$ cat src/rtl/wall_scroller.sv
// Scrolling-wall consumer: fetches a gap height, then erases, moves and redraws
// one wall per frame tick as a one-pixel-per-cycle plot stream.
module wall_scroller #(
    parameter int         SCREEN_W    = 160,
    parameter int         SCREEN_H    = 120,
    parameter int         WALL_W      = 8,
    parameter int         GAP_H       = 40,
    parameter int         STEP        = 1,
    parameter logic [2:0] WALL_COLOUR = 3'b010
) (
    input  logic       clock,
    input  logic       resetn,
    input  logic       tick,
    input  logic [7:0] height,
    input  logic       height_valid,
    output logic       height_ready,
    output logic [7:0] x_out,
    output logic [6:0] y_out,
    output logic [2:0] colour,
    output logic       plot,
    output logic       busy,
    output logic [7:0] wall_x,
    output logic [6:0] gap_top
);

    localparam int CW = (WALL_W > 1) ? $clog2(WALL_W) : 1;

    localparam logic [2:0] S_FETCH = 3'd0;
    localparam logic [2:0] S_DRAW  = 3'd1;
    localparam logic [2:0] S_IDLE  = 3'd2;
    localparam logic [2:0] S_ERASE = 3'd3;
    localparam logic [2:0] S_MOVE  = 3'd4;

    localparam logic [7:0]    GAP_MAX  = 8'(SCREEN_H - GAP_H);
    localparam logic [7:0]    WALL_X0  = 8'(SCREEN_W - WALL_W);
    localparam logic [7:0]    X_WRAP   = 8'(SCREEN_W - 1);
    localparam logic [6:0]    ROW_LAST = 7'(SCREEN_H - 1);
    localparam logic [CW-1:0] COL_LAST = CW'(WALL_W - 1);

    // Keeps the whole opening on screen regardless of the requested height.
    function automatic logic [6:0] sat_gap(input logic [7:0] h);
        return (h > GAP_MAX) ? GAP_MAX[6:0] : h[6:0];
    endfunction

    logic [2:0]    state;
    logic [6:0]    row;
    logic [CW-1:0] col;

    logic [8:0] px;
    logic       px_on;
    logic       in_gap;
    logic       scan_last;

    // Column sum is one bit wider so a wrapped wall's overhang is detectable.
    assign px        = {1'b0, wall_x} + 9'(col);
    assign px_on     = px < 9'(SCREEN_W);
    assign in_gap    = (row >= gap_top) && ({1'b0, row} < ({1'b0, gap_top} + 8'(GAP_H)));
    assign scan_last = (row == ROW_LAST) && (col == COL_LAST);

    always_ff @(posedge clock or negedge resetn) begin
        if (!resetn) begin
            state        <= S_FETCH;
            row          <= '0;
            col          <= '0;
            height_ready <= 1'b0;
            busy         <= 1'b1;
            plot         <= 1'b0;
            x_out        <= '0;
            y_out        <= '0;
            colour       <= '0;
            wall_x       <= WALL_X0;
            gap_top      <= '0;
        end else begin
            // busy lags the state by one edge so it frames the pixel stream exactly
            busy <= (state != S_IDLE);
            plot <= 1'b0;
            case (state)
                S_FETCH: begin
                    if (!height_ready) begin
                        height_ready <= 1'b1;
                    end else if (height_valid) begin
                        gap_top      <= sat_gap(height);
                        height_ready <= 1'b0;
                        state        <= S_DRAW;
                    end
                end
                S_DRAW, S_ERASE: begin
                    x_out  <= px[7:0];
                    y_out  <= row;
                    plot   <= px_on;
                    colour <= ((state == S_ERASE) || in_gap) ? 3'b000 : WALL_COLOUR;
                    if (col == COL_LAST) begin
                        col <= '0;
                        row <= scan_last ? 7'd0 : row + 7'd1;
                    end else begin
                        col <= col + CW'(1);
                    end
                    if (scan_last) begin
                        state <= (state == S_DRAW) ? S_IDLE : S_MOVE;
                    end
                end
                S_MOVE: begin
                    if ({1'b0, wall_x} < 9'(STEP)) begin
                        wall_x       <= X_WRAP;
                        height_ready <= 1'b1;
                        state        <= S_FETCH;
                    end else begin
                        wall_x <= wall_x - 8'(STEP);
                        state  <= S_DRAW;
                    end
                end
                S_IDLE: begin
                    if (tick) begin
                        state <= S_ERASE;
                    end
                end
                default: state <= S_FETCH;
            endcase
        end
    end

endmodule
$ cat config.mk
export PLATFORM = asap7
export DESIGN_NAME = wall_scroller
export DESIGN_NICKNAME = d
export VERILOG_FILES = /design/src/rtl/wall_scroller.sv
export SDC_FILE = /design/constraint.sdc
export NUM_CORES = 1
export LEC_CHECK = 0
export ABC_AREA = 1
export BUFFER_PORTS_ARGS = -buffer_cell BUFx2_ASAP7_75t_R
export CAP_MARGIN = 15
export CORE_UTILIZATION = 58
export CORNER = TC
export DETAILED_ROUTE_END_ITERATION = 6
export PLACE_DENSITY = 0.82
export SYNTH_ARGS = -nofsm -noshare
export SYNTH_HDL_FRONTEND = slang
export SYNTH_SLANG_ARGS = --single-unit
$ cat constraint.sdc
# times in ps, capacitances in fF
create_clock -name clock -period 280 [get_ports clock]
set_clock_uncertainty 5 [all_clocks]
set_input_delay 28 -clock clock [delete_from_list [all_inputs] [get_ports clock]]
set_output_delay 28 -clock clock [all_outputs]
set_load 0.5 [all_outputs]
Yosys cells after proc, flatten, opt, wreduce, memory -nomap -nowiden
Cells that the tools add are included.
{"block": "totals", "regBits": 49, "latch_bits": 0, "ram_bits": 0, "rom_bits": 0, "input_bits": 12, "out_inout_bits": 36, "word_cells": 60, "n_memories": 0}
{"block": "classes", "add_sub_neg": 5, "n_mul": 0, "div": 0, "magnitude_cmp": 5, "eq_ne": 12, "shifts": 0, "mux": 17, "bitwise": 0, "n_reduce_logical": 10}
{"operator": "3-bit 2-to-1 mux", "n": 6}
{"operator": "7-bit 2-to-1 mux", "n": 2}
{"operator": "3-bit one-hot mux with 4 select lines", "n": 1}
{"operator": "2-bit inequality test (second input constant)", "n": 5}
{"operator": "8-bit by 3-bit adder with 9-bit output", "n": 1}
{"operator": "9-bit by 8-bit < comparator with 1-bit output (second input constant)", "n": 1}
{"operator": "7-bit by 6-bit adder with 8-bit output (second input constant)", "n": 1}
{"operator": "8-bit by 7-bit greater-than comparator with 1-bit output (second input constant)", "n": 1}
{"operator": "7-bit by 8-bit < comparator with 1-bit output", "n": 1}
{"operator": "8-bit by 1-bit < comparator with 1-bit output (second input constant)", "n": 1}
{"operator": "8-bit 2-to-1 mux", "n": 1}
{"operator": "8-bit by 1-bit subtractor with 8-bit output (second input constant)", "n": 1}
{"operator": "7-bit by 1-bit adder with 7-bit output (second input constant)", "n": 1}
{"operator": "7-bit == test (second input constant)", "n": 1}
{"operator": "7-bit >= comparator", "n": 1}
{"operator": "3-bit by 2-bit == test with 1-bit output (second input constant)", "n": 2}
{"operator": "3-bit == test (second input constant)", "n": 2}
{"operator": "1-bit 2-to-1 mux", "n": 5}
{"operator": "2-bit AND reduction", "n": 2}
{"operator": "4-bit AND reduction", "n": 1}
{"operator": "3-bit by 1-bit adder with 3-bit output (second input constant)", "n": 1}
{"operator": "3-bit by 1-bit == test with 1-bit output (second input constant)", "n": 1}
{"operator": "3-bit logical NOT", "n": 1}
{"operator": "3-bit by 2-bit inequality test with 1-bit output (second input constant)", "n": 1}
{"operator": "other kinds (7)", "n": 8}

Logic depth before layout (Yosys ltp)
Gate-level depths: netlist of the first run.
{"block": "depth", "ltp_word": 5, "mapped_depth": 10, "depth_no_buf": 9}

Worst setup path before layout of the first run
No wires, ideal clock.
{"block": "synth_timing", "path_kind": "reg-to-reg", "startpoint": "register col[0]", "endpoint": "register row[6]", "setup_ps": 20.6, "arrival_time_ps": 239.5, "required_ps": 254.4, "slack_ps": 14.9, "stages_incl_launch_ff": 8, "n_path_buf": 0, "synth_period_minus_slack_ps": 265.1, "path_cell_list": "DFFASRHQNx1 > OR3x2 > NOR2x2 > NAND2x2 > NOR2x2 > NAND2x2 > OA21x2 > NOR2x2"}
{"block": "synth_between", "elab_chain_cells": 3, "word_cells_on_any_way": 4, "classes_between": "eq/ne (1); mux (1); reduce/logical (2)"}
{"item": "start: declaration", "line": "47", "source": "logic [CW-1:0] col;"}
{"item": "start signal: assignment", "line": "96", "source": "col <= col + CW'(1);"}
{"item": "3-bit == test (*)", "line": "58, 92"}
{"item": "1-bit logical AND", "line": "58", "source": "assign scan_last = (row == ROW_LAST) && (col == COL_LAST);"}
{"item": "7-bit 2-to-1 mux", "line": "94", "source": "row <= scan_last ? 7'd0 : row + 7'd1;"}
{"item": "end signal: assignment", "line": "94"}
{"item": "end: declaration", "line": "46", "source": "logic [6:0] row;"}
Every way passes the cells marked *; elsewhere a longest branch is shown, timed or not.
A chain may end at the register's enable or synchronous reset.

Worst setup path in the final report of the first run
{"block": "layout_timing", "startpoint": "register row[4]", "endpoint": "register state[2]"}
{"block": "layout_between", "elab_chain_cells": 4}
{"item": "7-bit == test", "line": "58"}
{"item": "1-bit logical AND", "line": "58"}
{"item": "2-bit inequality test (no source line)"}
{"item": "4-bit AND reduction (no source line)"}
{"item": "end signal: assignment", "line": "99", "source": "state <= (state == S_DRAW) ? S_IDLE : S_MOVE;"}
{"item": "end: declaration", "line": "45", "source": "logic [2:0] state;"}
Every way passes these cells.

==> impl_metrics.yaml, run 1 <==
outcome:
  status: "finished clean"
cts:
  clk_path_buf_depth: 2
  h-tree-depth: 2
  numCtsBuffers: 5
  clock-sinks: 47
  cts_tree: "done"
  clkSlewWorstSetupHoldPaths_ps: 46
  clk_latency_ps: 58
  cts-root-buf: "BUFx2"
final_layout:
  antenna_cells: 0
  syn2layout_area_growth_pct: 24.8
  nFillCells: 357
  nets: 447
  fin_cells: 497
  final_cell_area_um2: 52.8
  layout-drive-gt1-share_pct: 35.6
critical_path:
  worstSetupPathType: "reg -> reg"
  cp.depth: 8
  cp_slowest_cell: "DFFASRHQNx1"
  cp_data_required_time_ps: 316
  cp-start-kind: "register"
  cp_data_arrival_time_ps: 309
  cp_top_family: "flip-flops"
  worstPathCellList: "INVx6 -> NAND2x2 -> NOR2x2 -> NAND2x2 -> NOR2x2 -> INVx3 -> AOI21x1 -> AND3x2"
  r2r_cells: 8
  cp_num_buf_inv: 2
  crit_path_max_incr_delay_ps: 100
  cp_max_fo: 5
  endpoint_kind: "register"
drt:
  wl_um: 743
  firstDrtPassIters: 5
  wl_per_cell_um: 1.49
  vias: 2897
  postRouteAntennaNets: 0
  via_per_inst: 5.83
  drt_iter0_drc: 58
  drc_errors: 0
place:
  portBuffers: 45
  dp_cells: 469
  hpwl_um: 585
  post_dp_cell_area_um2: 50.4
  place_congestion: 0.551
sta:
  finalHoldViolations: 0
  finalMaxSlewViolations: 0
  setup_viol: 0
  tightest_slew_ps: 85.4
  tns_ps: 0
  max_slew_margin_pct: 73.3
  fmax_mhz: 3670
  fin_crit_ps: 273
  timing.final.crit_share_pct: 97.4
power_and_ir_drop:
  ir_drop_uv: 1860
  leakagePower_nw: 48.9
  power_density_nw_per_um2: 5080
synthesis:
  synth_flop_cell: "DFFASRHQNx1"
  ys_seq_area_share_pct: 42.1
  synthTopCellsByArea: "DFFASRHQNx1 (42%), NOR2x1 (7.0%), XOR2x2 (5.7%)"
  yosys.area.top_type: "DFFASRHQNx1"
  synth_area_um2: 42.3
  synth_area_per_cell_um2: 0.139
  yosysWarnings: 1
  ys_async_sr_fraction_pct: 100
  synthDominantCellAreaShare_pct: 42.1
  yosys.cell_count.top_type: "INVx1"
  synth_seq_cells: 47
  ys_types: 38
  syn_inst: 304
  synth_common_cells: "INVx1 (49), DFFASRHQNx1 (47), NOR2x1 (34)"
global_route:
  grt_use_total_pct: 8.51
  grt_pass1_vias: 2782
  grt_first_pass_wirelength_um: 1230
  grt_max_degree: 25
  overflow: 0
floorplan:
  die_w_um: 10.5
  die_h_um: 10.5
  initial_utilization_pct: 59.6
  placementRows: 31
  io_pins: 48
  coreArea_um2: 71.0
  dieArea_um2: 111
worst_hold_path:
  hold_depth: 4
  hold_path.class: "in -> reg"
job:
  maxCapViolations: 0
[stage by stage]
stage,worst slack [ps],power [mW],util [%],hold slack (ps)
detailed placement,16.5,0.150,71.1,44.1
global placement,21.9,0.150,71.1,44.5
finish,7.29,0.268,74.4,5.91
floorplan,14.9,0.142,-,-3.67
CTS,9.70,0.268,74.2,1.31
global route,-0.126,0.275,74.4,3.41
[power breakdown]
group / internal (mW) / switching [mW] / leakage (nW)
Sequential: 0.128 / 0.000237 / 7.71
Combinational: 0.00741 / 0.0140 / 40.1
Clock: 0.0508 / 0.0676 / 1.11
[cells by family after synthesis]
kind of cell / synth area share (%)
XOR/XNOR: 7.62
buffers and inverters: 8.92
AND/OR/NAND/NOR: 22.8
flip-flops: 42.1
AO/OA/AOI/OAI: 17.8
adder cells (fa/ha/maj): 0.482
other: 0.207
[final timing paths]
path | slack (ps) | start | end
min | 6 | height_valid | state[0]
min in group asynchronous | 7 | resetn | wall_x[4]
max reg2reg | 7 | row[4] | state[2]
min reg2reg | 49 | wall_x[6] | wall_x[6]
max | 7 | row[4] | state[2]
max in group asynchronous | 184 | resetn | y_out[6]
[layer usage]
layer / wire length, um / track usage (%) / vias up
M1: - / - / 1147
M2: 273 / 19.1 / 1563
M3: 375 / 17.5 / 159
M4: 74 / 2.77 / 28
M5: 20 / 2.09 / 0
M6: 0 / 0 / 0
M7: 0 / 0 / -
[layout by cell type, fill, tap and decap left out, types with 2 or more instances in the layout]
cell,instances
BUFx6f,2
AO21x1,18
INVx3,2
NAND2x1,25
AND3x1,6
INVx1,49
NOR2x1,34
BUFx3,21
INVx6,2
TIEHIx1,47
AND2x2,13
XNOR2x2,4
NAND2x2,6
NOR2x2,6
XOR2x2,15
OAI22x1,10
BUFx2,69
OR3x1,4
INVx2,4
AOI21x1,15
OA21x2,5
TIELOx1,2
BUFx10,2
DFFASRHQNx1,47
OAI21x1,14
[worst register-to-register path, stage by stage (launching register included)]
cell	delay (ps)
DFFASRHQNx1	100
INVx6	23
NAND2x2	14
NOR2x2	15
NAND2x2	13
NOR2x2	20
INVx3	12
AOI21x1	21
AND3x2	33
[what timing repair did]
| item | 4_1_cts | 5_1_grt |
|---|---|---|
| hold endpoints to repair | 30 | 1 |
| gates resized for setup | 0 | 0 |
| setup buffers | 0 | 1 |
| hold buffers | 18 | 1 |
| setup endpoints to repair | 0 | 2 |
[area by class of cell]
type	count	area (um2)	area share, %
flip-flops and latches	47	17.8	33.7
multi-input cells	187	20.6	39.1
well taps	62	1.81	3.42
inverters	57	2.73	5.16
tie cells	49	2.14	4.06
clock inverters	1	0.117	0.221
repair buffers	87	6.79	12.9
clock buffers	7	0.773	1.46
[registers in the layout (all words and copies together), names as in the netlist]
name / count
col: 3
row: 7
y_out: 7
plot: 1
busy: 1
x_out: 8
wall_x: 8
height_ready: 1
gap_top: 7
state: 3
colour: 1
Power figures use the tool's default switching activity.
==> run 2, diff against run 1 <==
Settings changed: RECOVER_POWER set to 50.
==> impl_metrics.yaml, run 2 (synthesis gave the netlist of run 1 again) <==
cts:
  ctsResizeCount: 0
  clk_path_buf_depth: 2
  clkSlewWorstSetupHoldPaths_ps: 46
  clk_latency_ps: 58
  h-tree-depth: 2
  cts_tree: "done"
  numCtsBuffers: 5
  cts-root-buf: "BUFx2"
  clock-sinks: 47
drt:
  drc_errors: 0
  wl_per_cell_um: 1.50
  vias: 2893
  postRouteAntennaNets: 0
  via_per_inst: 5.82
  wl_um: 744
  drt_iter0_drc: 60
  firstDrtPassIters: 5
final_layout:
  syn2layout_area_growth_pct: 24.5
  fin_util_pct: 74.2
  layout-drive-gt1-share_pct: 35.4
  nets: 447
  reg_top3: "wall_x (8), x_out (8)"
  antenna_cells: 0
  layout_common_cells: "BUFx2 (70), INVx1 (49), DFFASRHQNx1 (47), TIEHIx1 (47), NOR2x1 (34)"
  final_common_cell: "BUFx2"
sta:
  hold_slack_ps: 5.71
  fin_crit_ps: 272
  finalMaxSlewViolations: 0
  tightest_slew_ps: 107
  setup_viol: 0
  max_slew_margin_pct: 66.4
  timing.final.crit_share_pct: 97.2
  finalHoldViolations: 0
  fmax_mhz: 3670
global_route:
  grt_pass1_vias: 2782
  grt_first_pass_wirelength_um: 1230
  m3_usage_pct: 17.5
  grt_max_degree: 25
  grt_use_total_pct: 8.51
  m2_usage_pct: 19.1
  busiest_layer: "M2"
  grt.m4_usage_pct: 2.77
  overflow: 0
worst_hold_path:
  hold_path.class: "in -> async"
place:
  place_congestion: 0.551
  hpwl_um: 585
  portBuffers: 45
floorplan:
  coreArea_um2: 71.0
  placementRows: 31
  die_w_um: 10.5
  initial_utilization_pct: 59.6
  io_pins: 48
  die_h_um: 10.5
  dieArea_um2: 111
power_and_ir_drop:
  ir_drop_uv: 1860
  p_total_mw: 0.268
  leakagePower_nw: 48.7
  power_density_nw_per_um2: 5090
critical_path:
  cp_data_required_time_ps: 316
  cp_max_fo: 5
  cp-start-kind: "register"
  worstSetupPathType: "reg -> reg"
  worstPathCellList: "INVx6 -> NAND2x2 -> NOR2x2 -> NAND2x2 -> NOR2x2 -> INVx3 -> AOI21x1 -> AND3x2"
  crit_path_max_incr_delay_ps: 100
  endpoint_kind: "register"
  cp_slowest_cell: "DFFASRHQNx1"
  cp_data_arrival_time_ps: 308
outcome:
  status: "finished clean"
job:
  maxCapViolations: 0
[run 2: cell count changes in the layout (fill, tap and decap cells not counted)]
cell     previous run  this run
BUFx2              69        70
NAND2x1            25        26
NAND2x2             6         5
BUFx6f              2         1
[run 2: through the flow]
stage / std cells / worst slack, ps / cell area (um2) / TNS (ps)
floorplan: 351 / 14.9 / 44.4 / 0
global placement: 469 / 21.9 / 50.4 / 0
detailed placement: 469 / 16.5 / 50.4 / 0
CTS: 495 / 9.70 / 52.6 / 0
global route: 497 / -0.126 / 52.7 / -0.126
finish: 497 / 7.76 / 52.7 / 0
[run 2: area by class of cell]
cell class / count / area, um2
Timing Repair Buffer: 87 / 6.72
Sequential cell: 47 / 17.8
Tap cell: 62 / 1.81
Clock buffer: 7 / 0.773
Clock inverter: 1 / 0.117
Inverter: 57 / 2.73
Multi-Input combinational cell: 187 / 20.6
Fill cell: 360 / 18.3
Tie cell: 49 / 2.14
[run 2: final timing paths]
path	startpoint	end	slack, ps	cells after the start
worst max-delay path	row[4]	state[2]	8	8
worst min-delay path	resetn	wall_x[4]	6	4
worst max register to register	row[4]	state[2]	8	8
worst min register to register	wall_x[6]	wall_x[6]	49	1
max in group asynchronous	resetn	row[5]	178	5
min in group clock	height_valid	state[0]	6	4
[run 2: power breakdown]
group	total [mW]	switching, mW	internal [mW]
registers	0.129	0.000240	0.128
clock network	0.118	0.0676	0.0508
logic	0.0210	0.0138	0.00710
total	0.268	0.0817	0.186
[run 2: routing by layer]
metal	routed length (um)	vias to the layer above
M7	0	-
M6	0	0
M5	20	0
M4	73	28
M3	375	156
M2	275	1562
M1	-	1147
[run 2: critical path, delay by kind of cell (launching register included)]
family	cells	cell delay (ps)
and+or+nand+nor	5	94
DFF	1	100
buffers and inverters	2	34
AOI/OAI and AO/OA	1	20
[run 2: what timing repair did]
item                                   4_1_cts  5_1_grt
setup buffers                                0        1
setup endpoints to repair                    0        2
endpoints found under the hold margin       30        1
hold buffers                                18        1
==> run 3, diff against run 2 <==
Settings changed: CORE_ASPECT_RATIO set to 0.75, CORE_UTILIZATION 58 to 52, PLACE_DENSITY 0.82 to 0.78.
Clock period 280 ps to 220 ps, I/O delays scaled along.
==> impl_metrics.yaml, run 3 (synthesis gave the netlist of run 1 again) <==
place:
  place_congestion: 0.539
  hpwl_um: 635
  dpl_worst_slack_ps: -34.7
  portBuffers: 45
  dp_cells: 524
outcome:
  status: "complete, but fails checks"
  violations: "setup timing"
global_route:
  overflow: 0
  grt_max_degree: 27
  grt_pass1_vias: 3162
  grt_first_pass_wirelength_um: 1420
  grt_use_total_pct: 8.99
cts:
  clkSlewWorstSetupHoldPaths_ps: 46
  clock-sinks: 47
  h-tree-depth: 2
  clk_path_buf_depth: 2
  cts_tree: "done"
  cts-root-buf: "BUFx2"
  numCtsBuffers: 5
  clk_latency_ps: 59
sta:
  rsz0062_at_grt: "true"
  tightest_slew_ps: 112
  finalHoldViolations: 0
  hold_slack_ps: 6.38
  max_slew_margin_pct: 65.2
  finalMaxSlewViolations: 0
  timing.final.crit_share_pct: 119
  setup_viol: 38
  worst_slack_ps: -40.9
  tns_ps: -700
  fmax_mhz: 3830
  fin_crit_ps: 261
drt:
  wl_um: 914
  m4_length_um: 92
  drt_iter0_drc: 32
  topRoutingLayerUsed: "M5"
  drc_errors: 0
  wl_m3_um: 469
  vias: 3320
  firstDrtPassIters: 4
  wl_per_cell_um: 1.58
  postRouteAntennaNets: 0
  via_per_inst: 5.73
  drt-m2-wl_um: 325
critical_path:
  rr_endpoint: "x_out[7]"
  r2r_cells: 6
  worstSetupPathType: "reg -> reg"
  crit_path_start: "col[0]"
  cp_data_required_time_ps: 256
  endpoint_kind: "register"
  cp-start-kind: "register"
  endpoint: "x_out[7]"
  cp_data_arrival_time_ps: 297
  r2r_slack_ps: -41
  cp_max_fo: 3
  rr_startpoint: "col[0]"
final_layout:
  reg_top3: "wall_x (8), x_out (8)"
  layout-drive-gt1-share_pct: 51.4
  layout_common_cells: "BUFx3 (100), BUFx2 (61), DFFASRHQNx1 (47), TIEHIx1 (47), INVx1 (37)"
  antenna_cells: 0
  syn2layout_area_growth_pct: 47.9
  final_common_cell: "BUFx3"
  nets: 535
  fin_cells: 579
floorplan:
  die_h_um: 9.81
  placementRows: 28
  initial_utilization_pct: 54.0
  coreArea_um2: 78.4
  die_w_um: 12.4
  dieArea_um2: 122
  io_pins: 48
job:
  maxCapViolations: 0
power_and_ir_drop:
  power_density_nw_per_um2: 5160
  ir_drop_uv: 3660
  leakagePower_nw: 73.3
  p_total_mw: 0.323
worst_hold_path:
  hold_path.class: "in -> reg"
## run 3: layout make-up
class	instances	area [um2]
timing repair buffer	175	15.6
tie	49	2.14
fill	352	15.8
multi-input combinational	187	21.7
tap	56	1.63
inverter	57	2.96
sequential	47	17.8
clock inverter	1	0.0875
clock buffer	7	0.642
## run 3: routing by layer
metal  vias up  GRT usage (%)
M4          31           3.07
M7           -              0
M1        1324              -
M3         169           18.3
M6           0              0
M5           0           2.04
M2        1796           20.4
## run 3: report_power, final
group / switching (mW) / internal [mW] / leakage (nW)
sequential: 0.000385 / 0.163 / 7.71
combinational: 0.0186 / 0.00937 / 64.8
clock: 0.0823 / 0.0489 / 0.819
total: 0.101 / 0.222 / 73.3
## run 3: through the flow
stage	area (um2)	utilization, %
2_1_floorplan	44.9	-
3_5_place_dp	56.0	71.4
6_report	62.6	79.8
3_3_place_gp	56.0	71.4
5_1_grt	62.6	79.8
4_1_cts	61.0	77.8
## run 3: how the worst min path moves through the flow
stage / start / endpoint / cells past startpoint
2_1_floorplan: resetn / busy / 0
3_3_place_gp: resetn / x_out[3] / 1
3_5_place_dp: resetn / x_out[3] / 1
4_1_cts: resetn / wall_x[7] / 4
5_1_grt: height[5] / gap_top[5] / 4
6_report: height[5] / gap_top[5] / 4
## run 3: timing repair
action,in CTS,in global routing
endpoints found under the setup margin,46,54
pin swaps,40,14
endpoints found under the hold margin,28,3
setup buffers,18,13
hold buffers,18,1
resized for setup,41,19
## run 3: critical path, stage by stage, from the launching register on
cell,delay (ps)
DFFASRHQNx1,80
NOR2x2,22
FAx1,35
OAI21x1,21
AND3x1,24
XOR2x2,37
AO21x1,18
